File: config.mk
export PLATFORM = asap7
export DESIGN_NAME = usb3_ep_router
export DESIGN_NICKNAME = d
export VERILOG_FILES = /design/src/rtl/usb3_ep_pkg.sv /design/src/rtl/usb3_ep_seq.sv /design/src/rtl/usb3_ep_router.sv
export SDC_FILE = /design/constraint.sdc
export NUM_CORES = 1
export LEC_CHECK = 0
export BUFFER_PORTS_ARGS = -buffer_cell BUFx2_ASAP7_75t_R
export CORE_ASPECT_RATIO = 1.75
export CORE_MARGIN = 2.5
export CORE_UTILIZATION = 43
export CORNER = WC
export CTS_CLUSTER_DIAMETER = 25
export CTS_CLUSTER_SIZE = 14
export DETAILED_ROUTE_END_ITERATION = 10
export PLACE_DENSITY = 0.82
export SYNTH_ARGS = -nofsm -noshare
export SYNTH_HDL_FRONTEND = slang
export SYNTH_SLANG_ARGS = --single-unit
File: constraint.sdc
# times in ps, capacitances in fF
create_clock -name local_clk -period 640 [get_ports local_clk]
set_input_delay 128 -clock local_clk [delete_from_list [all_inputs] [get_ports local_clk]]
set_output_delay 128 -clock local_clk [all_outputs]
set_load 2 [all_outputs]
File: src/rtl/usb3_ep_pkg.sv
// Shared constants for the USB3 endpoint router: endpoint modes, select width, FSM encoding.
package usb3_ep_pkg;

    localparam int SEL_W = 4;

    localparam logic [1:0] EP_MODE_CONTROL   = 2'd0;
    localparam logic [1:0] EP_MODE_ISOCH     = 2'd1;
    localparam logic [1:0] EP_MODE_BULK      = 2'd2;
    localparam logic [1:0] EP_MODE_INTERRUPT = 2'd3;

    typedef enum logic [1:0] {
        ST_IDLE        = 2'd0,
        ST_COMMIT_WAIT = 2'd1,
        ST_ARM_WAIT    = 2'd2
    } state_t;

endpackage

File: src/rtl/usb3_ep_seq.sv
// Per-endpoint sequence-number bank; a clear on an endpoint takes priority over an advance.
module usb3_ep_seq
    import usb3_ep_pkg::*;
#(
    parameter int NUM_EP = 4,
    parameter int SEQ_W  = 5
) (
    input  logic              local_clk,
    input  logic              reset,
    input  logic [SEL_W-1:0]  sel,
    input  logic              adv,
    input  logic [NUM_EP-1:0] clr,
    output logic [SEQ_W-1:0]  num
);

    logic [NUM_EP-1:0][SEQ_W-1:0] cnt;

    always_ff @(posedge local_clk) begin
        if (reset) begin
            cnt <= '0;
        end else begin
            for (int i = 0; i < NUM_EP; i++) begin
                if (clr[i])
                    cnt[i] <= '0;
                else if (adv && sel == SEL_W'(i))
                    cnt[i] <= cnt[i] + SEQ_W'(1);
            end
        end
    end

    always_comb begin
        num = '0;
        for (int i = 0; i < NUM_EP; i++)
            if (sel == SEL_W'(i)) num = cnt[i];
    end

endmodule

File: src/rtl/usb3_ep_router.sv
// Endpoint router between the USB3 link buffer interface and per-endpoint buffers,
// with registered endpoint select, commit/arm handshake FSM and ack timeout.
module usb3_ep_router
    import usb3_ep_pkg::*;
#(
    parameter int                  NUM_EP      = 4,
    parameter int                  ADDR_W      = 9,
    parameter int                  DATA_W      = 32,
    parameter int                  LEN_W       = 11,
    parameter int                  SEQ_W       = 5,
    parameter logic [2*NUM_EP-1:0] EP_MODES    = {2'd2, 2'd2, 2'd2, 2'd0},
    parameter logic [NUM_EP-1:0]   EP_IN_MASK  = 4'b0101,
    parameter logic [NUM_EP-1:0]   EP_OUT_MASK = 4'b0011,
    parameter int                  ACK_TIMEOUT = 255
) (
    input  logic                           local_clk,
    input  logic                           reset,
    input  logic [SEL_W-1:0]               sel_endp,
    input  logic                           sel_load,
    output logic [SEL_W-1:0]               cur_endp,
    input  logic [ADDR_W-1:0]              buf_in_addr,
    input  logic [DATA_W-1:0]              buf_in_data,
    input  logic                           buf_in_wren,
    input  logic                           buf_in_commit,
    input  logic [LEN_W-1:0]               buf_in_commit_len,
    output logic                           buf_in_ready,
    output logic                           buf_in_commit_ack,
    input  logic [ADDR_W-1:0]              buf_out_addr,
    input  logic                           buf_out_arm,
    output logic [DATA_W-1:0]              buf_out_q,
    output logic [LEN_W-1:0]               buf_out_len,
    output logic                           buf_out_hasdata,
    output logic                           buf_out_arm_ack,
    output logic [NUM_EP-1:0][ADDR_W-1:0]  ep_buf_in_addr,
    output logic [NUM_EP-1:0][DATA_W-1:0]  ep_buf_in_data,
    output logic [NUM_EP-1:0]              ep_buf_in_wren,
    output logic [NUM_EP-1:0]              ep_buf_in_commit,
    output logic [NUM_EP-1:0][LEN_W-1:0]   ep_buf_in_commit_len,
    input  logic [NUM_EP-1:0]              ep_buf_in_ready,
    input  logic [NUM_EP-1:0]              ep_buf_in_commit_ack,
    output logic [NUM_EP-1:0][ADDR_W-1:0]  ep_buf_out_addr,
    output logic [NUM_EP-1:0]              ep_buf_out_arm,
    input  logic [NUM_EP-1:0][DATA_W-1:0]  ep_buf_out_q,
    input  logic [NUM_EP-1:0][LEN_W-1:0]   ep_buf_out_len,
    input  logic [NUM_EP-1:0]              ep_buf_out_hasdata,
    input  logic [NUM_EP-1:0]              ep_buf_out_arm_ack,
    output logic [1:0]                     endp_mode,
    input  logic                           seq_adv,
    input  logic [NUM_EP-1:0]              seq_clr,
    output logic [SEQ_W-1:0]               seq_num,
    output logic                           busy,
    output logic                           err_undefined,
    output logic                           err_timeout
);

    // Masks widened to the full select range so any 4-bit select indexes safely.
    localparam logic [15:0] IN_M  = 16'(EP_IN_MASK);
    localparam logic [15:0] OUT_M = 16'(EP_OUT_MASK);
    localparam logic [15:0] ANY_M = IN_M | OUT_M;

    state_t            state;
    logic [15:0]       timer;
    logic [LEN_W-1:0]  commit_len_q;
    logic [NUM_EP-1:0] hit;
    logic              in_ok, out_ok, sel_ok;
    logic              cur_cack, cur_aack;

    assign in_ok  = IN_M[cur_endp];
    assign out_ok = OUT_M[cur_endp];
    assign sel_ok = (int'(sel_endp) < NUM_EP) && ANY_M[sel_endp];

    for (genvar i = 0; i < NUM_EP; i++) begin : g_ep
        assign hit[i]                  = (cur_endp == SEL_W'(i));
        assign ep_buf_in_addr[i]       = hit[i] ? buf_in_addr : '0;
        assign ep_buf_in_data[i]       = hit[i] ? buf_in_data : '0;
        assign ep_buf_in_wren[i]       = hit[i] && in_ok && buf_in_wren;
        assign ep_buf_in_commit_len[i] = hit[i] ? commit_len_q : '0;
        assign ep_buf_out_addr[i]      = hit[i] ? buf_out_addr : '0;
    end

    always_comb begin
        buf_in_ready    = 1'b0;
        buf_out_q       = '0;
        buf_out_len     = '0;
        buf_out_hasdata = 1'b0;
        cur_cack        = 1'b0;
        cur_aack        = 1'b0;
        for (int i = 0; i < NUM_EP; i++) begin
            if (hit[i]) begin
                cur_cack = ep_buf_in_commit_ack[i];
                cur_aack = ep_buf_out_arm_ack[i];
                if (in_ok) buf_in_ready = ep_buf_in_ready[i];
                if (out_ok) begin
                    buf_out_q       = ep_buf_out_q[i];
                    buf_out_len     = ep_buf_out_len[i];
                    buf_out_hasdata = ep_buf_out_hasdata[i];
                end
            end
        end
    end

    always_comb begin
        endp_mode = '0;
        for (int i = 0; i < NUM_EP; i++)
            if (hit[i]) endp_mode = EP_MODES[2*i +: 2];
    end

    always_ff @(posedge local_clk) begin
        if (reset) begin
            state             <= ST_IDLE;
            timer             <= '0;
            commit_len_q      <= '0;
            cur_endp          <= '0;
            busy              <= 1'b0;
            err_undefined     <= 1'b0;
            err_timeout       <= 1'b0;
            ep_buf_in_commit  <= '0;
            ep_buf_out_arm    <= '0;
            buf_in_commit_ack <= 1'b0;
            buf_out_arm_ack   <= 1'b0;
        end else begin
            ep_buf_in_commit  <= '0;
            ep_buf_out_arm    <= '0;
            buf_in_commit_ack <= 1'b0;
            buf_out_arm_ack   <= 1'b0;

            if (sel_load) begin
                if (state != ST_IDLE || !sel_ok) err_undefined <= 1'b1;
                else                             cur_endp      <= sel_endp;
            end

            case (state)
                ST_IDLE: begin
                    // Commit has priority; a simultaneous arm is dropped.
                    if (buf_in_commit) begin
                        if (in_ok) begin
                            ep_buf_in_commit <= hit;
                            commit_len_q     <= buf_in_commit_len;
                            timer            <= '0;
                            busy             <= 1'b1;
                            state            <= ST_COMMIT_WAIT;
                        end else begin
                            err_undefined <= 1'b1;
                        end
                    end else if (buf_out_arm) begin
                        if (out_ok) begin
                            ep_buf_out_arm <= hit;
                            timer          <= '0;
                            busy           <= 1'b1;
                            state          <= ST_ARM_WAIT;
                        end else begin
                            err_undefined <= 1'b1;
                        end
                    end
                end
                ST_COMMIT_WAIT, ST_ARM_WAIT: begin
                    if (state == ST_COMMIT_WAIT ? cur_cack : cur_aack) begin
                        buf_in_commit_ack <= (state == ST_COMMIT_WAIT);
                        buf_out_arm_ack   <= (state == ST_ARM_WAIT);
                        busy              <= 1'b0;
                        state             <= ST_IDLE;
                    end else if (timer == 16'(ACK_TIMEOUT - 1)) begin
                        err_timeout <= 1'b1;
                        busy        <= 1'b0;
                        state       <= ST_IDLE;
                    end else begin
                        timer <= timer + 16'd1;
                    end
                end
                default: state <= ST_IDLE;
            endcase
        end
    end

    usb3_ep_seq #(
        .NUM_EP (NUM_EP),
        .SEQ_W  (SEQ_W)
    ) u_seq (
        .local_clk (local_clk),
        .reset     (reset),
        .sel       (cur_endp),
        .adv       (seq_adv),
        .clr       (seq_clr),
        .num       (seq_num)
    );

endmodule

File: asap7_excerpts/config.mk
# Excerpt of asap7/config.mk
# The design's config.mk overrides what is set with ?=.
export DONT_USE_CELLS          = *x1p*_ASAP7* *xp*_ASAP7*
export DONT_USE_CELLS          += SDF* ICG*
export IO_PLACER_H             ?= M4
export IO_PLACER_V             ?= M5
export PLACE_DENSITY ?= 0.60
export MIN_ROUTING_LAYER       ?= M2
export MIN_CLK_ROUTING_LAYER   ?= M4
export MAX_ROUTING_LAYER       ?= M7
File: asap7_excerpts/tech.lef
# Excerpt of asap7/lef/asap7_tech_1x_201209.lef
LAYER M1
  TYPE ROUTING ;
  DIRECTION VERTICAL ;
  PITCH 0.036 ;
  WIDTH 0.018 ;
END M1
LAYER M2
  TYPE ROUTING ;
  DIRECTION HORIZONTAL ;
  WIDTH 0.018 ;
  PITCH 0.045 0.036 ;
END M2
LAYER M3
  TYPE ROUTING ;
  DIRECTION VERTICAL ;
  PITCH 0.036 ;
  WIDTH 0.018 ;
END M3
LAYER M4
  TYPE ROUTING ;
  DIRECTION HORIZONTAL ;
  PITCH 0.048 ;
  WIDTH 0.024 ;
END M4
LAYER M5
  TYPE ROUTING ;
  DIRECTION VERTICAL ;
  PITCH 0.048 ;
  WIDTH 0.024 ;
END M5
LAYER M6
  TYPE ROUTING ;
  DIRECTION HORIZONTAL ;
  PITCH 0.064 ;
  WIDTH 0.032 ;
END M6
LAYER M7
  TYPE ROUTING ;
  DIRECTION VERTICAL ;
  PITCH 0.064 ;
  WIDTH 0.032 ;
  TYPE ROUTING ;
  DIRECTION VERTICAL ;
END M7
# Excerpt of asap7/lef/asap7sc7p5t_28_R_1x_220121a.lef
SITE asap7sc7p5t
  CLASS CORE ;
  SIZE 0.054 BY 0.270 ;
END asap7sc7p5t
File: asap7_excerpts/setRC.tcl
# Excerpt of asap7/setRC.tcl
# kohm/um and fF/um, for estimates until the routed wires are extracted.
set_layer_rc -layer M2 -resistance 4.62311E-02 -capacitance 1.84542E-01
set_layer_rc -layer M3 -resistance 3.63251E-02 -capacitance 1.53955E-01
set_layer_rc -layer M4 -resistance 2.03083E-02 -capacitance 1.89434E-01
set_layer_rc -layer M5 -resistance 1.93005E-02 -capacitance 1.71593E-01
set_layer_rc -layer M6 -resistance 1.18619E-02 -capacitance 1.76146E-01
set_layer_rc -layer M7 -resistance 1.25311E-02 -capacitance 1.47030E-01
set_wire_rc -signal -resistance 3.23151E-02 -capacitance 1.73323E-01
set_wire_rc -clock -resistance 5.13971E-02 -capacitance 1.44549E-01
File: asap7_excerpts/cells.lib
/* Excerpt of the cell library that the flow read, with its values unchanged. Cells: for some kinds
   of gate, the type with the most total area after synthesis of the first run. Some cells of the
   worst setup path after synthesis of the first run are included. Delay tables are given for some
   arcs of that path. Further tables are examples, with their first few index points only. All files
   have the units and conditions of the first. Other cells, attributes and tables are omitted. */
/* asap7/lib/NLDM/asap7sc7p5t_AO_RVT_SS_nldm_211120.lib.gz */
library (asap7sc7p5t_AO_RVT_SS_nldm_211120) {
  delay_model : table_lookup;
  capacitive_load_unit (1,ff);
  leakage_power_unit : "1pW";
  time_unit : "1ps";
  voltage_unit : "1V";
  input_threshold_pct_fall : 50;
  input_threshold_pct_rise : 50;
  nom_temperature : 100;
  nom_voltage : 0.63;
  output_threshold_pct_fall : 50;
  output_threshold_pct_rise : 50;
  slew_lower_threshold_pct_fall : 10;
  slew_lower_threshold_pct_rise : 10;
  slew_upper_threshold_pct_fall : 90;
  slew_upper_threshold_pct_rise : 90;
  operating_conditions (PVT_0P63V_100C) {
    process : 1;
    temperature : 100;
    voltage : 0.63;
  }
  cell (AOI21x1_ASAP7_75t_R) {
    area : 0.11664;
    leakage_power () {
      value : 1808.77;
    }
    pin (Y) {
      direction : output;
      function : "(!A1 * !B) + (!A2 * !B)";
    }
    pin (A1) {
      direction : input;
      capacitance : 1.02945;
    }
    pin (A2) {
      direction : input;
      capacitance : 0.885352;
    }
    pin (B) {
      direction : input;
      capacitance : 1.06635;
    }
  }
}
/* asap7/lib/NLDM/asap7sc7p5t_INVBUF_RVT_SS_nldm_220122.lib.gz */
library (asap7sc7p5t_INVBUF_RVT_SS_nldm_211120) {
  cell (BUFx2_ASAP7_75t_R) {
    area : 0.0729;
    leakage_power () {
      value : 1885.9;
    }
    pin (Y) {
      direction : output;
      function : "A";
    }
    pin (A) {
      direction : input;
      capacitance : 0.5065;
    }
  }
}
/* asap7/lib/NLDM/asap7sc7p5t_SEQ_RVT_SS_nldm_220123.lib */
library (asap7sc7p5t_SEQ_RVT_SS_nldm_220123) {
  lu_table_template (delay_template_7x7) {
    variable_1 : input_net_transition;
    variable_2 : total_output_net_capacitance;
  }
  power_lut_template (passive_power_template_7x1) {
    variable_1 : input_transition_time;
  }
  cell (DFFHQNx1_ASAP7_75t_R) {
    area : 0.2916;
    leakage_power () {
      value : 3148.24;
    }
    pin (QN) {
      direction : output;
      function : "IQN";
      timing () {
        related_pin : "CLK";
        timing_sense : non_unate;
        timing_type : rising_edge;
        cell_fall (delay_template_7x7) {
          index_1 ("5, 10, 20, 40, 80, 160, 320");
          index_2 ("0.72, 1.44, 2.88, 5.76, 11.52, 23.04, 46.08");
          values ( \
            "68.9433, 77.2515, 90.3294, 109.369, 140.568, 197.644, 309.42", \
            "70.7562, 79.0601, 92.1511, 111.196, 142.39, 199.458, 311.233", \
            "74.375, 82.6789, 95.7604, 114.813, 145.952, 203.077, 314.854", \
            "81.2066, 89.5065, 102.591, 121.647, 152.842, 209.916, 321.694", \
            "91.8459, 100.137, 113.216, 132.27, 163.476, 220.554, 332.333", \
            "106.723, 115.02, 128.135, 147.19, 178.431, 235.508, 347.295", \
            "127.73, 135.986, 149.019, 168.13, 199.333, 256.593, 368.331" \
          );
        }
      }
    }
    pin (CLK) {
      direction : input;
      capacitance : 0.446638;
      internal_power () {
        when : "(!D * !QN)";
        fall_power (passive_power_template_7x1) {
          index_1 ("5, 10, 20");
          values ( \
            "0.451302, 0.449199, 0.445102" \
          );
        }
      }
    }
    pin (D) {
      direction : input;
      capacitance : 0.524726;
    }
    ff (IQN,IQNN) {
      clocked_on : "CLK";
      next_state : "!D";
    }
  }
}
/* asap7/lib/NLDM/asap7sc7p5t_SIMPLE_RVT_SS_nldm_211120.lib.gz */
library (asap7sc7p5t_SIMPLE_RVT_SS_nldm_211120) {
  lu_table_template (delay_template_7x7_x1) {
    variable_1 : input_net_transition;
    variable_2 : total_output_net_capacitance;
  }
  power_lut_template (power_template_7x7_x1) {
    variable_1 : input_transition_time;
    variable_2 : total_output_net_capacitance;
  }
  cell (AND2x2_ASAP7_75t_R) {
    area : 0.08748;
    leakage_power () {
      value : 2258.46;
    }
    pin (Y) {
      direction : output;
      function : "(A * B)";
      internal_power () {
        related_pin : "B";
        rise_power (power_template_7x7_x1) {
          index_1 ("5, 10");
          index_2 ("1.44, 2.88, 5.76");
          values ( \
            "0.138848, 0.144898, 0.150271", \
            "0.13715, 0.142799, 0.148319" \
          );
        }
      }
    }
    pin (A) {
      direction : input;
      capacitance : 0.447496;
    }
    pin (B) {
      direction : input;
      capacitance : 0.490388;
    }
  }
  cell (NOR2x1_ASAP7_75t_R) {
    area : 0.08748;
    leakage_power () {
      value : 1352.53;
    }
    pin (Y) {
      direction : output;
      function : "(!A * !B)";
    }
    pin (A) {
      direction : input;
      capacitance : 0.940205;
    }
    pin (B) {
      direction : input;
      capacitance : 0.955654;
    }
  }
  cell (OR5x1_ASAP7_75t_R) {
    area : 0.11664;
    pin (Y) {
      direction : output;
      function : "(A) + (B) + (C) + (D) + (E)";
      timing () {
        related_pin : "E";
        timing_sense : positive_unate;
        timing_type : combinational;
        cell_fall (delay_template_7x7_x1) {
          index_1 ("5, 10, 20, 40, 80, 160, 320");
          index_2 ("0.72, 1.44, 2.88, 5.76, 11.52, 23.04, 46.08");
          values ( \
            "70.6392, 77.7301, 88.9244, 106.953, 137.914, 195.008, 306.718", \
            "71.802, 78.8959, 90.0949, 108.141, 139.049, 196.184, 307.888", \
            "73.7134, 80.7947, 91.9709, 110.042, 140.961, 198.074, 309.776", \
            "76.7967, 83.8743, 95.0801, 113.129, 144.065, 201.161, 312.884", \
            "81.9727, 89.0235, 100.183, 118.266, 149.24, 206.321, 318.036", \
            "88.1221, 95.5176, 107.078, 125.597, 156.849, 214.146, 325.878", \
            "95.083, 102.879, 114.881, 134.086, 166.15, 224.027, 336.241" \
          );
        }
      }
    }
    pin (A) {
      direction : input;
      capacitance : 0.483058;
    }
    pin (B) {
      direction : input;
      capacitance : 0.434739;
    }
    pin (C) {
      direction : input;
      capacitance : 0.433194;
    }
    pin (D) {
      direction : input;
      capacitance : 0.434474;
    }
    pin (E) {
      direction : input;
      capacitance : 0.47167;
    }
  }
}
== After elaboration in Yosys (flattened, before gate mapping) ==
Memories as Yosys holds them, arrays and structs flattened. A register that Yosys moved wholly into a read port is not among the register bits.
Index checks and enable logic that the tools add are counted.
Word-level totals
  bits in registers: 66
  bits in read-only memories: 48
  output and inout bits: 317
  word-level logic and storage cells: 178
  memories kept: 3
Operators by class
  add/subtract/negate cells: 5
  magnitude comparators: 3
  eq/ne operators: 12
  muxes and demuxes: 99
  bitwise gates (word level): 8
  reduce and logical (&&, ||, !) cells: 33
Memories
  (name not given): words 16, bits a word 1, rd ports 1, clocked after memory_dff 0, write ports 0, line usb3_ep_router.sv:70  | assign sel_ok = (int'(sel_endp) < NUM_EP) && ANY_M[sel_endp];
  (name not given): words 16, bits a word 1, rd ports 1, clocked after memory_dff 1, write ports 0, line usb3_ep_router.sv:69  | assign out_ok = OUT_M[cur_endp];
  (name not given): words 16, bits a word 1, rd ports 1, clocked after memory_dff 1, write ports 0, line usb3_ep_router.sv:68  | assign in_ok = IN_M[cur_endp];
Operators with widths (count)
  $mux 32: 12
  $mux 11: 12
  $mux 16: 6
  $mux 9: 8
  $mux 1: 41
  $pmux 16 s2: 1
  $add 5x1->5 const B: 4
  $mux 5: 4
  $mux 2: 9
  $add 16x1->16 const B: 1
  $eq 16x8->1 const B: 1
  $mux 4: 4
  $logic_and 1x1->1: 13
  $ne 3x3->1 const B: 4
  $lt 4x5->1 const B: 2
  $reduce_or 2->1: 5
  $eq 4x2->1 const B: 2
  $not 1->1: 8
  $reduce_and 3->1: 2
  $reduce_and 6->1: 1
  $reduce_and 5->1: 1
  $reduce_or 5->1: 1
  $eq 4x1->1 const B: 1
  $logic_not 4->1: 1
  other kinds (14): 16

== Depth between registers and ports, before layout ==
Gate-level depths: netlist of the first run.
  word-level depth: 11
  gate-level depth with buffers: 9

== Modules after synthesis ==
A second synthesis of the first run with hierarchy kept.
Unflattened totals
  cells, all modules: 905
  area, all modules: 95.645 um2
By module, submodules not included
  usb3_ep_router: times used 1, cells an instance 774, area an instance 79.505 um2, sequential area each 13.997 um2
  usb3_ep_seq: times used 1, cells an instance 131, area an instance 16.140 um2, sequential area each 5.832 um2

== Least setup slack after synthesis of the first run ==
No wires, ideal clock.
  path type: register to register
  start point: register timer[4]
  end point: register timer[8]
  setup time: 28.4 ps
  data arrival time: 487.7 ps
  path slack: 124.0 ps
  stages on the path, launching flop included: 8
  period minus slack after synthesis: 516.0 ps
  path through: DFFHQNx1 -> OR4x2 -> OR5x1 -> OR5x1 -> AND2x4 -> AOI21x1 -> OA21x2 -> OA21x2
On the way
  cells in the longest elaborated chain, start to end: 4
  elaborated cells between the ends (all ways): 7
  those cells by class: add/sub: 1; eq/ne: 2; mux: 3; reduce/logical: 1
RTL lines
  start, declared: line usb3_ep_router.sv:62  | logic [15:0] timer;
  start signal, assigned: line usb3_ep_router.sv:167  | timer <= timer + 16'd1;
  $add 16x1->16: line usb3_ep_router.sv:167
  $mux 16: line usb3_ep_router.sv:162  | end else if (timer == 16'(ACK_TIMEOUT - 1)) begin
  $mux 16: line usb3_ep_router.sv:157  | if (state == ST_COMMIT_WAIT ? cur_cack : cur_aack) begin
  $pmux 16 s2: line usb3_ep_router.sv:132  | case (state)
Several ways; a longest one is shown, not always the timed one. The select of a mux whose other input is x is not followed.
A chain may end at the register's enable or synchronous reset.

== Worst setup path in the final report of the first run ==
  start point: register cur_endp[2]
  end point: output buf_out_q[4]
On the way
  cells in the longest elaborated chain, start to end: 8
  elaborated cells between the ends (all ways): 11
  those cells by class: eq/ne: 3; mux: 7; reduce/logical: 1
RTL lines
  start, declared: line usb3_ep_router.sv:20  | output logic [SEL_W-1:0] cur_endp,
  start signal, assigned: line usb3_ep_router.sv:129  | else cur_endp <= sel_endp;
  $logic_not 4->1: line usb3_ep_router.sv:73  | assign hit[i] = (cur_endp == SEL_W'(i));
  $mux 32: line usb3_ep_router.sv:89  | if (hit[i]) begin
  $mux 32: line usb3_ep_router.sv:93  | if (out_ok) begin
  $mux 32: line usb3_ep_router.sv:89
  $mux 32: line usb3_ep_router.sv:93
  $mux 32: line usb3_ep_router.sv:89
  $mux 32: line usb3_ep_router.sv:93
  $mux 32 (*): line usb3_ep_router.sv:89
  end, declared: line usb3_ep_router.sv:30  | output logic [DATA_W-1:0] buf_out_q,
Every way passes the cells marked *; elsewhere a longest branch is shown, timed or not.

== Use of the excerpt's cells after synthesis of the first run ==
Instances and area
  DFFHQNx1: count 68, area of all instances 19.829 um2
  AND2x2: count 173, area of all instances 15.134 um2
  NOR2x1: count 106, area of all instances 9.273 um2
  BUFx2: count 97, area of all instances 7.071 um2
  AOI21x1: count 42, area of all instances 4.899 um2
  OR5x1: count 2, area of all instances 0.233 um2
  types not in the excerpt (30): count 387, area of all instances 38.652 um2
  total: count 875, area of all instances 95.091 um2

== Cell delays on the worst setup path before layout of the first run ==
No wires, ideal clock.
Launch
  path type: register to register
  launch clock arrival: 0.0 ps
Arc by arc
  DFFHQNx1: pins CLK->QN, edge in and out rise->fall, input slew 0.0 ps, load capacitance 4.08 fF, arc delay 96.4 ps, output arrival 96.4 ps
  OR4x2: pins A->Y, edge in and out fall->fall, input slew 66.0 ps, load capacitance 2.35 fF, arc delay 82.5 ps, output arrival 178.9 ps
  OR5x1: pins E->Y, edge in and out fall->fall, input slew 33.3 ps, load capacitance 0.47 fF, arc delay 73.3 ps, output arrival 252.3 ps
  OR5x1: pins E->Y, edge in and out fall->fall, input slew 23.6 ps, load capacitance 1.94 fF, arc delay 85.3 ps, output arrival 337.5 ps
  AND2x4: pins A->Y, edge in and out fall->fall, input slew 39.5 ps, load capacitance 3.22 fF, arc delay 41.5 ps, output arrival 379.1 ps
  AOI21x1: pins A2->Y, edge in and out fall->rise, input slew 16.2 ps, load capacitance 3.44 fF, arc delay 35.2 ps, output arrival 414.3 ps
  OA21x2: pins A1->Y, edge in and out rise->rise, input slew 62.6 ps, load capacitance 0.51 fF, arc delay 43.8 ps, output arrival 458.1 ps
  OA21x2: pins A1->Y, edge in and out rise->rise, input slew 14.3 ps, load capacitance 0.52 fF, arc delay 29.5 ps, output arrival 487.7 ps
End of the path
  data arrival time: 487.7 ps
  data required time: 611.6 ps
  path slack: 124.0 ps

==> results of run 1 <==
power by group through the flow:
stage / logic (W) / registers, W / clock network, W
2_1_floorplan: 0.0000929 / 0.000108 / 0
3_3_place_gp: 0.000148 / 0.000112 / 0
3_5_place_dp: 0.000149 / 0.000112 / 0
4_1_cts: 0.000151 / 0.000109 / 0.0000907
5_1_grt: 0.000159 / 0.000109 / 0.0000937
6_report: 0.000152 / 0.000109 / 0.0000908
registers in the layout, summed over array words and instances (netlist names), 2 cells and up:
register and flops:
state 2, cur_endp 4, ep_buf_out_arm 4, u_seq.cnt 20, ep_buf_in_commit 4, timer 16
commit_len_q 11
per-layer routing:
metal / global-route usage / vias to the layer above
M7: 0 / -
M6: 0 / 0
M5: 0.102 / 4
M4: 0.134 / 363
M3: 0.253 / 1181
M2: 0.240 / 5463
M1: - / 4057
cell usage after synthesis, types with 3 or more instances:
cell / n / area share
AND2x2: 173 / 0.16
AND2x4: 3 / 0.0046
AND3x1: 80 / 0.074
AND4x1: 4 / 0.0043
AO21x1: 31 / 0.029
AO21x2: 3 / 0.0032
AO221x1: 3 / 0.0046
AO222x2: 23 / 0.042
AO32x1: 17 / 0.021
AOI211x1: 3 / 0.0055
AOI21x1: 42 / 0.052
BUFx2: 97 / 0.074
BUFx3: 3 / 0.0028
DFFHQNx1: 68 / 0.21
INVx1: 41 / 0.019
NAND2x1: 31 / 0.029
NOR2x1: 106 / 0.098
OA211x2: 32 / 0.039
OA21x2: 33 / 0.035
OA222x2: 5 / 0.0092
OAI21x1: 15 / 0.018
OR2x2: 12 / 0.011
OR3x1: 25 / 0.023
OR4x1: 4 / 0.0043
OR4x2: 3 / 0.0037
XOR2x2: 6 / 0.010
path summary, 6_finish.rpt:
check                                                 to  slack, ps
worst max register to register     timer[8]$_SDFFE_PP0P_         74
worst max-delay path                        buf_out_q[4]         10
worst min register to register  err_timeout$_SDFFE_PP0P_         81
worst min-delay path            cur_endp[1]$_SDFFE_PP0P_         75
logic make-up (layout without fill, tap and decap cells):
family | after synthesis | after routing
AND/OR/NAND/NOR | 446 | 446
AO/OA/AOI/OAI | 211 | 211
buffers and inverters | 142 | 677
flip-flops | 68 | 68
XOR/XNOR | 7 | 7
other | 1 | 1
layout make-up:
class                   instances  share of cell area
clock buffers                  14              0.0151
clock inverters                 2             0.00144
inverters                      41              0.0129
multi-input cells             664               0.469
flip-flops and latches         68               0.140
well taps                     144              0.0297
tie cells                       1            0.000309
repair buffers                620               0.331
timing repair:
item / 4_1_cts / 5_1_grt
gates resized for setup: 31 / 31
pin swaps: 1 / 9
hold buffers: 0 / 0
setup buffers: 9 / 3
endpoints found under the setup margin: 182 / 97
gates cloned: 2 / 1
hold endpoints to repair: 0 / 0
critical path, delay by kind of cell (launching register included):
family                 cells  cell delay [ps]
AND/OR/NAND/NOR            3              103
flip-flops                 1              100
AO/OA/AOI/OAI              2               98
buffers and inverters      2               90
metrics by stage:
stage	area, um2	setup WS, ps
detailed placement	137	31.2
finish	141	9.81
global placement	137	38.5
global route	141	-5.74
CTS	140	0.0954
floorplan	95.1	124
==> summary.md, run 1 <==
| Metric | Value |
|---|---|
| GR Overflow Total | 0 |
| Max-Cap Viols | 0 |
| Final #Nets | 1669 |
| Final Util | 0.651 |
| Synth warn | 1 |
| CTS max path bufs | 2 |
| GP Congestion | 0.617 |
| Sequential share of power | 0.309 |
| P&R area growth vs syn | 48.8% |
| Post-Syn Area | 95.1 um2 |
| M4 routed WL | 1090 um |
| CP max-delay cell | DFFHQNx1 |
| CTS tree | done |
| Vias in the first global route | 9877 |
| Critical Path End Type | output port |
| Unique cell type count in the Yosys netlist | 36 |
| GRT Overall Usage | 0.146 |
| Via Count | 11100 |
| Max rail drop VDD | 1290 uV |
| Hold Path Depth | 3 |
| Clk sinks | 68 |
| Most frequent cells in the layout | 586 x BUFx2, 171 x AND2x2, 103 x NOR2x1 |
| #FFs+latches synth | 68 |
| Synth Flop Type | DFFHQNx1 |
| Tcrit/Tclk final | 0.985 |
| Reg-to-reg startpoint | timer[4]$_SDFFE_PP0P_ |
| Fillers | 1202 |
| Adder-cell share of the synthesized area | 0 |
| Clk root buf | BUFx4 |
| Boundary Pins | 581 |
| CTS Buf Count | 9 |
| Worst Skew | 6.79 ps |
| Syn Inst Count | 875 |
| Commonest non-fill, non-tap cell in the layout | BUFx2 |
| Final Power | 0.000352 W |
| Fin. max-slew vios | 0 |
| Die area | 401 um2 |
| RSZ-0062 raised after global routing | true |
| Leak pwr | 2180 nW |
| Critical-path cell list | AND2x4 -> AND3x1 -> BUFx10 -> AO222x2 -> AOI21x1 -> NOR2x1 -> BUFx3 |
| Power Dens Cells | 2490 nW/um2 |
| Crit path time final | 630 ps |
| Worst-path clk slew | 37 ps |
| Initial Util | 0.438 |
| Hold slack final | 74.8 ps |
| Post-synthesis compound-gate area fraction | 0.265 |
| Async SR Flop Fraction | 0 |
| M2 wire length | 1390 um |
| Diode count | 0 |
| Switching Share | 0.337 |
| Clock power share | 0.258 |
| Combinational family with the most area after synthesis | simple AND/OR/NAND/NOR gates |
| DPL Wire Length | 4480 um |
| Worst Setup SP | cur_endp[2]$_SDFFE_PP0P_ |
| Worst reg-to-reg path cell count | 7 |
| Status | complete, no violations |
| Register area | 19.9 um2 |
| Total wire length | 5180 um |
| Initial DRC Count | 196 |
| Routed M3 length | 2080 um |
| Worst min-delay path class | input port to register |
| Post-Layout Cell Count | 1554 |
| CP peak stage delay | 100 ps |
| Clk Latency, worst-skew pair | 94 ps |
| XOR/XNOR Fraction of Synth Area | 0.0118 |
| Routed wire per std cell | 3.33 um |
| Synth Area per Inst | 0.109 um2 |
| Hold Violations, Final | 0 |
| Fin Setup TNS | 0 ps |
| Die width | 16.2 um |
| Critical path class | register to output port |
| Share of cells above drive strength 1 | 0.667 |
| Vias per Instance | 7.12 |
| Critical path arrival | 502 ps |
| TritonRoute pass-1 iters | 4 |
| DRC Markers | 0 |
| Multi-input logic area | 66.3 um2 |
| Min-delay src | sel_endp[1] |
| Placed cells | 1525 |
| Routed Antenna Nets | 0 |
| Critical Path RT | 512 ps |
| FP Rows | 72 |
| Worst slew pin tran | 230 ps |
| Crit-path max FO | 43 |
| Psw | 0.000119 W |
| First-pass GRT wire length | 6980 um |
| H-tree depth | 3 |
| Final setup viols | 0 |
| Die height | 24.7 um |
| Logic pwr share | 0.433 |
| Core area | 217 um2 |
| Slew headroom | 0.283 |
| Int Power | 0.000231 W |
| Post-Syn Nets | 1139 |
| Port bufs | 579 |
| Sequential-to-total area share from yosys stat | 0.209 |
| Fmax | 1590 MHz |
| Simple-Gate Fraction of Synth Area | 0.416 |
| Startpoint types | register |
| Largest net degree at the start of global routing | 52 |
Power figures use the tool's default switching activity.
==> run 2, diff against run 1 <==
--- a/config.mk
+++ b/config.mk
@@ -10,10 +10,11 @@
 export CORE_MARGIN = 2.5
 export CORE_UTILIZATION = 43
 export CORNER = WC
-export CTS_CLUSTER_DIAMETER = 25
+export CTS_CLUSTER_DIAMETER = 10
 export CTS_CLUSTER_SIZE = 14
 export DETAILED_ROUTE_END_ITERATION = 10
 export PLACE_DENSITY = 0.82
+export SETUP_SLACK_MARGIN = 15.0
 export SYNTH_ARGS = -nofsm -noshare
 export SYNTH_HDL_FRONTEND = slang
 export SYNTH_SLANG_ARGS = --single-unit
==> summary.md, run 2 (synthesized netlist as in run 1, its figures left out) <==
| Metric | Value |
|---|---|
| Status | complete, no violations (unchanged) |
| CP max-delay cell | DFFHQNx2 (was DFFHQNx1) |
| Critical path arrival | 503 ps (was 502 ps) |
| Die width | 16.2 um (unchanged) |
| Hold Violations, Final | 0 (unchanged) |
| CTS max path bufs | 2 (unchanged) |
| Die area | 401 um2 (unchanged) |
| GRT Overall Usage | 0.147 (was 0.146) |
| Largest net degree at the start of global routing | 52 (unchanged) |
| P&R area growth vs syn | 51.3% (was 48.8%) |
| Reg2reg setup slack | 61 ps (was 74 ps) |
| Logic pwr share | 0.439 (was 0.433) |
| Worst-path clk slew | 37 ps (about the same) |
| Die height | 24.7 um (unchanged) |
| Tcrit/Tclk final | 0.985 (about the same) |
| Port bufs | 579 (unchanged) |
| GP Congestion | 0.617 (unchanged) |
| Max rail drop VDD | 1270 uV (was 1290 uV) |
| M2 layer usage reported by global route | 0.242 (was 0.240) |
| M3 Use GR | 0.256 (was 0.253) |
| Fin Setup TNS | 0 ps (unchanged) |
| Clock power share | 0.255 (was 0.258) |
| CTS tree | done (unchanged) |
| Fin. max-slew vios | 0 (unchanged) |
| H-tree depth | 3 (unchanged) |
| Clk Latency, worst-skew pair | 94 ps (about the same) |
| Routed Antenna Nets | 0 (unchanged) |
| Clk sinks | 68 (unchanged) |
| Vias per Instance | 7.14 (was 7.12) |
| Worst Skew | 7.32 ps (was 6.79 ps) |
| Critical path class | register to output port (unchanged) |
| Worst min-delay path class | input port to register (unchanged) |
| Critical Path RT | 512 ps (about the same) |
| CP peak stage delay | 126 ps (was 100 ps) |
| Sequential share of power | 0.306 (was 0.309) |
| Most frequent cells in the layout | 580 x BUFx2, 170 x AND2x2, 103 x NOR2x1 (was 586 x BUFx2, 171 x AND2x2, 103 x NOR2x1) |
| GR peak layer | M3 (unchanged) |
| FP Rows | 72 (unchanged) |
| Largest register by flop count | u_seq.cnt (unchanged) |
| Largest registers | u_seq.cnt: 20 flops, timer: 16 flops, commit_len_q: 11 flops (unchanged) |
| DRC Markers | 0 (unchanged) |
| Crit path time final | 631 ps (was 630 ps) |
| Fmax | 1590 MHz (about the same) |
| Total wire length | 5270 um (was 5180 um) |
| Hold slack final | 74.4 ps (was 74.8 ps) |
| Fillers | 1186 (was 1202) |
| Crit-path max FO | 11 (was 43) |
| Critical Path End Type | output port (unchanged) |
| TritonRoute pass-1 iters | 4 (unchanged) |
| Leak pwr | 2260 nW (was 2180 nW) |
| Max reg flops | 20 (unchanged) |
| Max-Cap Viols | 0 (unchanged) |
| Final Power | 0.000356 W (was 0.000352 W) |
| Initial Util | 0.438 (unchanged) |
| Final #Nets | 1682 (was 1669) |
| GR Overflow Total | 0 (unchanged) |
| Share of cells above drive strength 1 | 0.671 (was 0.667) |
| Vias in the first global route | 9920 (was 9877) |
| Boundary Pins | 581 (unchanged) |
| Startpoint types | register (unchanged) |
| Power Dens Cells | 2470 nW/um2 (was 2490 nW/um2) |
| Routing usage on M4 | 0.136 (was 0.134) |
| Final setup viols | 0 (unchanged) |
| Commonest non-fill, non-tap cell in the layout | BUFx2 (unchanged) |
| Via Count | 11200 (was 11100) |
| Slew headroom | 0.364 (was 0.283) |
| Worst slew pin tran | 204 ps (was 230 ps) |
| First-pass GRT wire length | 7040 um (was 6980 um) |
| DPL Wire Length | 4480 um (unchanged) |
| CTS Buf Count | 9 (unchanged) |
| Diode count | 0 (unchanged) |
| RSZ-0062 raised after global routing | true (unchanged) |
| Core area | 217 um2 (unchanged) |
| Initial DRC Count | 224 (was 196) |
| Psw | 0.000120 W (was 0.000119 W) |
| Clk root buf | BUFx4 (unchanged) |
| Int Power | 0.000234 W (was 0.000231 W) |
| Routed wire per std cell | 3.36 um (was 3.33 um) |
| Critical-path cell list | BUFx3 -> BUFx6f -> AO21x1 -> OA211x2 -> OA21x2 -> AOI21x1 -> NOR2x1 -> BUFx2 (was AND2x4 -> AND3x1 -> BUFx10 -> AO222x2 -> AOI21x1 -> NOR2x1 -> BUFx3) |
| Switching Share | 0.337 (about the same) |
## run 2: cell count changes in the layout (fill, tap and decap cells not counted), moves of 2 or more
cell,previous run,this run
AND3x4,0,2
BUFx10,3,0
BUFx12f,1,7
BUFx2,586,580
BUFx3,16,29
BUFx4,9,11
BUFx4f,8,5
BUFx6f,8,12
## run 2: worst max-delay path: cells and delay by family, from the launching register on
kind / cells / cell delay (ps)
compound gates: 4 / 138
buf+inv: 3 / 123
flops: 1 / 126
simple gates: 1 / 18
## run 2: area by class of cell
class | count | area (um2) | area share
Clock buffer | 14 | 2.14 | 0.0149
Multi-Input combinational cell | 664 | 66.6 | 0.463
Inverter | 41 | 1.82 | 0.0127
Timing Repair Buffer | 633 | 49.0 | 0.340
Clock inverter | 2 | 0.204 | 0.00142
Tap cell | 144 | 4.20 | 0.0292
Sequential cell | 68 | 19.9 | 0.138
Tie cell | 1 | 0.0437 | 0.000304
## run 2: path summary, 6_finish.rpt
path	startpoint	cells after the start	end
max	cur_endp[0]$_SDFFE_PP0P_	8	buf_out_q[18]
min reg2reg	err_timeout$_SDFFE_PP0P_	1	err_timeout$_SDFFE_PP0P_
min	sel_endp[1]	3	cur_endp[1]$_SDFFE_PP0P_
max reg2reg	cur_endp[0]$_SDFFE_PP0P_	9	u_seq.cnt[14]$_SDFFE_PP0P_
## run 2: what timing repair did
item,CTS,global route
hold buffers,0,0
setup endpoints to repair,224,135
resized for setup,55,42
pin swaps,1,13
endpoints found under the hold margin,0,0
gates cloned,4,2
setup buffers,10,10
## run 2: routing by layer
metal,routed length [um],part of all wire
M4,1080,0.21
M6,0,0
M7,0,0
M3,2140,0.41
M5,625,0.12
M2,1420,0.27
## run 2: power groups by stage
stage,sequential [W],clock [W],combinational (W)
after floorplan,0.000108,0,0.0000929
after global placement,0.000112,0,0.000148
after detailed placement,0.000112,0,0.000149
after CTS,0.000109,0.0000907,0.000153
after global routing,0.000109,0.0000936,0.000163
final,0.000109,0.0000907,0.000156
## run 2: through the flow
stage / instances / worst slack (ps) / cell area, um2 / utilization
floorplan: 875 / 124 / 95.1 / -
global placement: 1525 / 38.5 / 137 / 0.628
detailed placement: 1525 / 31.2 / 137 / 0.628
CTS: 1555 / 5.34 / 141 / 0.651
global route: 1567 / -2.83 / 144 / 0.662
finish: 1567 / 9.29 / 144 / 0.662
==> run 3, diff against run 2 <==
--- a/config.mk
+++ b/config.mk
@@ -8,12 +8,13 @@
 export BUFFER_PORTS_ARGS = -buffer_cell BUFx2_ASAP7_75t_R
 export CORE_ASPECT_RATIO = 1.75
 export CORE_MARGIN = 2.5
-export CORE_UTILIZATION = 43
+export CORE_UTILIZATION = 39
 export CORNER = WC
+export CTS_BUF_LIST = BUFx16f_ASAP7_75t_R
 export CTS_CLUSTER_DIAMETER = 10
 export CTS_CLUSTER_SIZE = 14
 export DETAILED_ROUTE_END_ITERATION = 10
-export PLACE_DENSITY = 0.82
+export PLACE_DENSITY = 0.78
 export SETUP_SLACK_MARGIN = 15.0
 export SYNTH_ARGS = -nofsm -noshare
 export SYNTH_HDL_FRONTEND = slang
==> constraint.sdc (replaced) <==
# times in ps, capacitances in fF
create_clock -name local_clk -period 554 [get_ports local_clk]
set_input_delay 110.8 -clock local_clk [delete_from_list [all_inputs] [get_ports local_clk]]
set_output_delay 110.8 -clock local_clk [all_outputs]
set_load 2 [all_outputs]
==> summary.md, run 3 (synthesized netlist as in run 1, its figures left out) <==
| Metric | Value |
|---|---|
| Status | finished, violations left (was complete, no violations) |
| Failing checks | setup timing |
| Clk Latency, worst-skew pair | 68 ps (was 94 ps) |
| Fmax | 1750 MHz |
| DP Area | 138 um2 (was 137 um2) |
| Routed Antenna Nets | 0 (unchanged) |
| GR peak layer | M3 (unchanged) |
| DRC Markers | 0 (unchanged) |
| Critical Path End Type | output port (unchanged) |
| CTS max path bufs | 2 (unchanged) |
| Worst Skew | 7.29 ps (was 7.32 ps) |
| Final Power | 0.000486 W (was 0.000356 W) |
| Boundary Pins | 581 (unchanged) |
| Vias in the first global route | 10200 (was 9920) |
| Diode count | 0 (unchanged) |
| Setup WS pre-CTS | 5.74 ps (was 31.2 ps) |
| Crit path time final | 570 ps |
| Die area | 431 um2 (was 401 um2) |
| Worst min-delay path class | register to register (was input port to register) |
| GRT Overall Usage | 0.144 (was 0.147) |
| Startpoint types | register (unchanged) |
| Buf+Inv Stages, Crit Path | 2 (was 3) |
| Hold endpoint | err_timeout$_SDFFE_PP0P_ (was cur_endp[1]$_SDFFE_PP0P_) |
| Via Count | 11400 (was 11200) |
| Tcrit/Tclk final | 1.03 |
| Final #Nets | 1709 (was 1682) |
| Fin area | 154 um2 (was 144 um2) |
| Final setup viols | 57 (was 0) |
| Critical path class | register to output port (unchanged) |
| Critical-path cell list | AND2x4 -> BUFx16f -> OA211x2 -> OA21x2 -> AOI21x1 -> NOR2x1 -> BUFx3 (was BUFx3 -> BUFx6f -> AO21x1 -> OA211x2 -> OA21x2 -> AOI21x1 -> NOR2x1 -> BUFx2) |
| Total wire length | 5600 um (was 5270 um) |
| Slew headroom | 0.347 (was 0.364) |
| Largest registers | u_seq.cnt: 20 flops, timer: 16 flops, commit_len_q: 11 flops (unchanged) |
| Crit-path max FO | 47 (was 11) |
| Fin. max-slew vios | 0 (unchanged) |
| Max rail drop VDD | 1750 uV (was 1270 uV) |
| Worst reg2reg path endpoint | u_seq.cnt[19]$_SDFFE_PP0P_ (was u_seq.cnt[14]$_SDFFE_PP0P_) |
| Share of cells above drive strength 1 | 0.687 (was 0.671) |
| Port bufs | 579 (unchanged) |
| CP delay by family, top | compound AO/OA/AOI/OAI gates (unchanged) |
| Clk root buf | BUFx16f (was BUFx4) |
| Routing usage on M4 | 0.119 (was 0.136) |
| Leak pwr | 2600 nW (was 2260 nW) |
| P&R area growth vs syn | 61.9% (was 51.3%) |
| H-tree depth | 3 (unchanged) |
| DPL Wire Length | 4570 um (was 4480 um) |
| Largest net degree at the start of global routing | 48 (was 52) |
| Most frequent cells in the layout | 522 x BUFx2, 148 x AND2x2, 92 x NOR2x1 (was 580 x BUFx2, 170 x AND2x2, 103 x NOR2x1) |
| Routed wire per std cell | 3.50 um (was 3.36 um) |
| Clk sinks | 68 (unchanged) |
| Reg-to-reg startpoint | cur_endp[3]$_SDFFE_PP0P_ (was cur_endp[0]$_SDFFE_PP0P_) |
| Max-Cap Viols | 0 (unchanged) |
| Power Dens Cells | 3150 nW/um2 (was 2470 nW/um2) |
| CTS Buf Count | 9 (unchanged) |
| Commonest non-fill, non-tap cell in the layout | BUFx2 (unchanged) |
| M2 layer usage reported by global route | 0.241 (was 0.242) |
| Largest register by flop count | u_seq.cnt (unchanged) |
| Max reg flops | 20 (unchanged) |
| Worst-path clk slew | 16 ps (was 37 ps) |
| Reg2reg setup slack | 24 ps (was 61 ps) |
| Hold Violations, Final | 0 (unchanged) |
| Initial Util | 0.401 (was 0.438) |
| Core area | 237 um2 (was 217 um2) |
| Min-delay src | err_timeout$_SDFFE_PP0P_ (was sel_endp[1]) |
| Critical Path RT | 443 ps (was 512 ps) |
| First-pass GRT wire length | 7400 um (was 7040 um) |
| GR Overflow Total | 0 (unchanged) |
| Vias per Instance | 7.15 (was 7.14) |
| Hold buffers post-CTS | 0 (unchanged) |
| Final setup margin | -16.5 ps (was 9.29 ps) |
| RSZ-0062 raised after global routing | true (unchanged) |
| CP max-delay cell | DFFHQNx1 (was DFFHQNx2) |
| Initial DRC Count | 215 (was 224) |
| Worst reg-to-reg path cell count | 9 (unchanged) |
| M3 Use GR | 0.251 (was 0.256) |
| Worst slew pin tran | 209 ps (was 204 ps) |
| Hold Path Depth | 1 (was 3) |
| GP Congestion | 0.639 (was 0.617) |
| TritonRoute pass-1 iters | 4 (unchanged) |
| CTS tree | done (unchanged) |
| CP peak stage delay | 96 ps (was 126 ps) |
| FP Rows | 75 (was 72) |
| Hold slack final | 79.6 ps (was 74.4 ps) |
| Fin Setup TNS | -391 ps (was 0 ps) |
| Die width | 16.8 um (was 16.2 um) |
| Critical path arrival | 460 ps (was 503 ps) |
| Die height | 25.7 um (was 24.7 um) |
run 3: cell count changes in the layout (fill, tap and decap cells not counted), sizes merged:
| cell | before | now |
|---|---|---|
| BUF | 647 | 668 |
| INV | 43 | 46 |
| AND2 | 176 | 177 |
| NOR2 | 106 | 107 |
| OR3 | 25 | 26 |
run 3: worst max path at each step:
stage / startpoint / endpoint / slack (ps) / depth (start not counted)
floorplan: timer[4]$_SDFFE_PP0P_ / timer[8]$_SDFFE_PP0P_ / 38 / 7
global placement: cur_endp[0]$_SDFFE_PP0P_ / timer[5]$_SDFFE_PP0P_ / 14 / 8
detailed placement: cur_endp[0]$_SDFFE_PP0P_ / timer[5]$_SDFFE_PP0P_ / 6 / 8
CTS: cur_endp[3]$_SDFFE_PP0P_ / buf_out_q[21] / -9 / 7
global route: cur_endp[3]$_SDFFE_PP0P_ / buf_out_len[3] / -25 / 7
finish: cur_endp[3]$_SDFFE_PP0P_ / buf_out_q[16] / -16 / 7
run 3: layer usage:
metal  vias to the layer above  wire (um)
M4                         396       1090
M3                        1178       2290
M7                           -          0
M5                          12        710
M1                        4141          -
M6                           4         13
M2                        5706       1500
run 3: repair_timing:
item                       CTS  global route
pin swaps                    8            43
cloned                      11             3
resized for setup          131           127
setup buffers               20             8
setup endpoints to repair  247           261
hold endpoints to repair     0             0
run 3: area by class of cell:
| class | instances | area (um2) |
|---|---|---|
| multi-input combinational | 667 | 68.9 |
| tap | 150 | 4.37 |
| tie | 1 | 0.0437 |
| clock inverter | 5 | 0.365 |
| fill | 1276 | 83.4 |
| timing repair buffer | 657 | 55.0 |
| clock buffer | 11 | 3.53 |
| sequential | 68 | 19.8 |
| inverter | 41 | 1.85 |
run 3: worst reg2reg max path: stages (launching register included):
cell and delay (ps):
DFFHQNx1 95, NAND2x1 31, BUFx3 38, OR3x2 72
BUFx2 42, OR3x1 53, OR3x1 59, OR2x2 43
XOR2x2 50, AND2x2 28
run 3: metrics by stage:
stage / instances / utilization
after floorplan: 875 / -
after global placement: 1543 / 0.581
after detailed placement: 1543 / 0.581
after CTS: 1590 / 0.628
after global routing: 1600 / 0.649
final: 1600 / 0.649
run 3: where the power goes:
group / internal (W) / switching (W)
Combinational: 0.0000996 / 0.0000920
Sequential: 0.000121 / 0.00000699
Clock: 0.000109 / 0.0000551
Total: 0.000329 / 0.000154
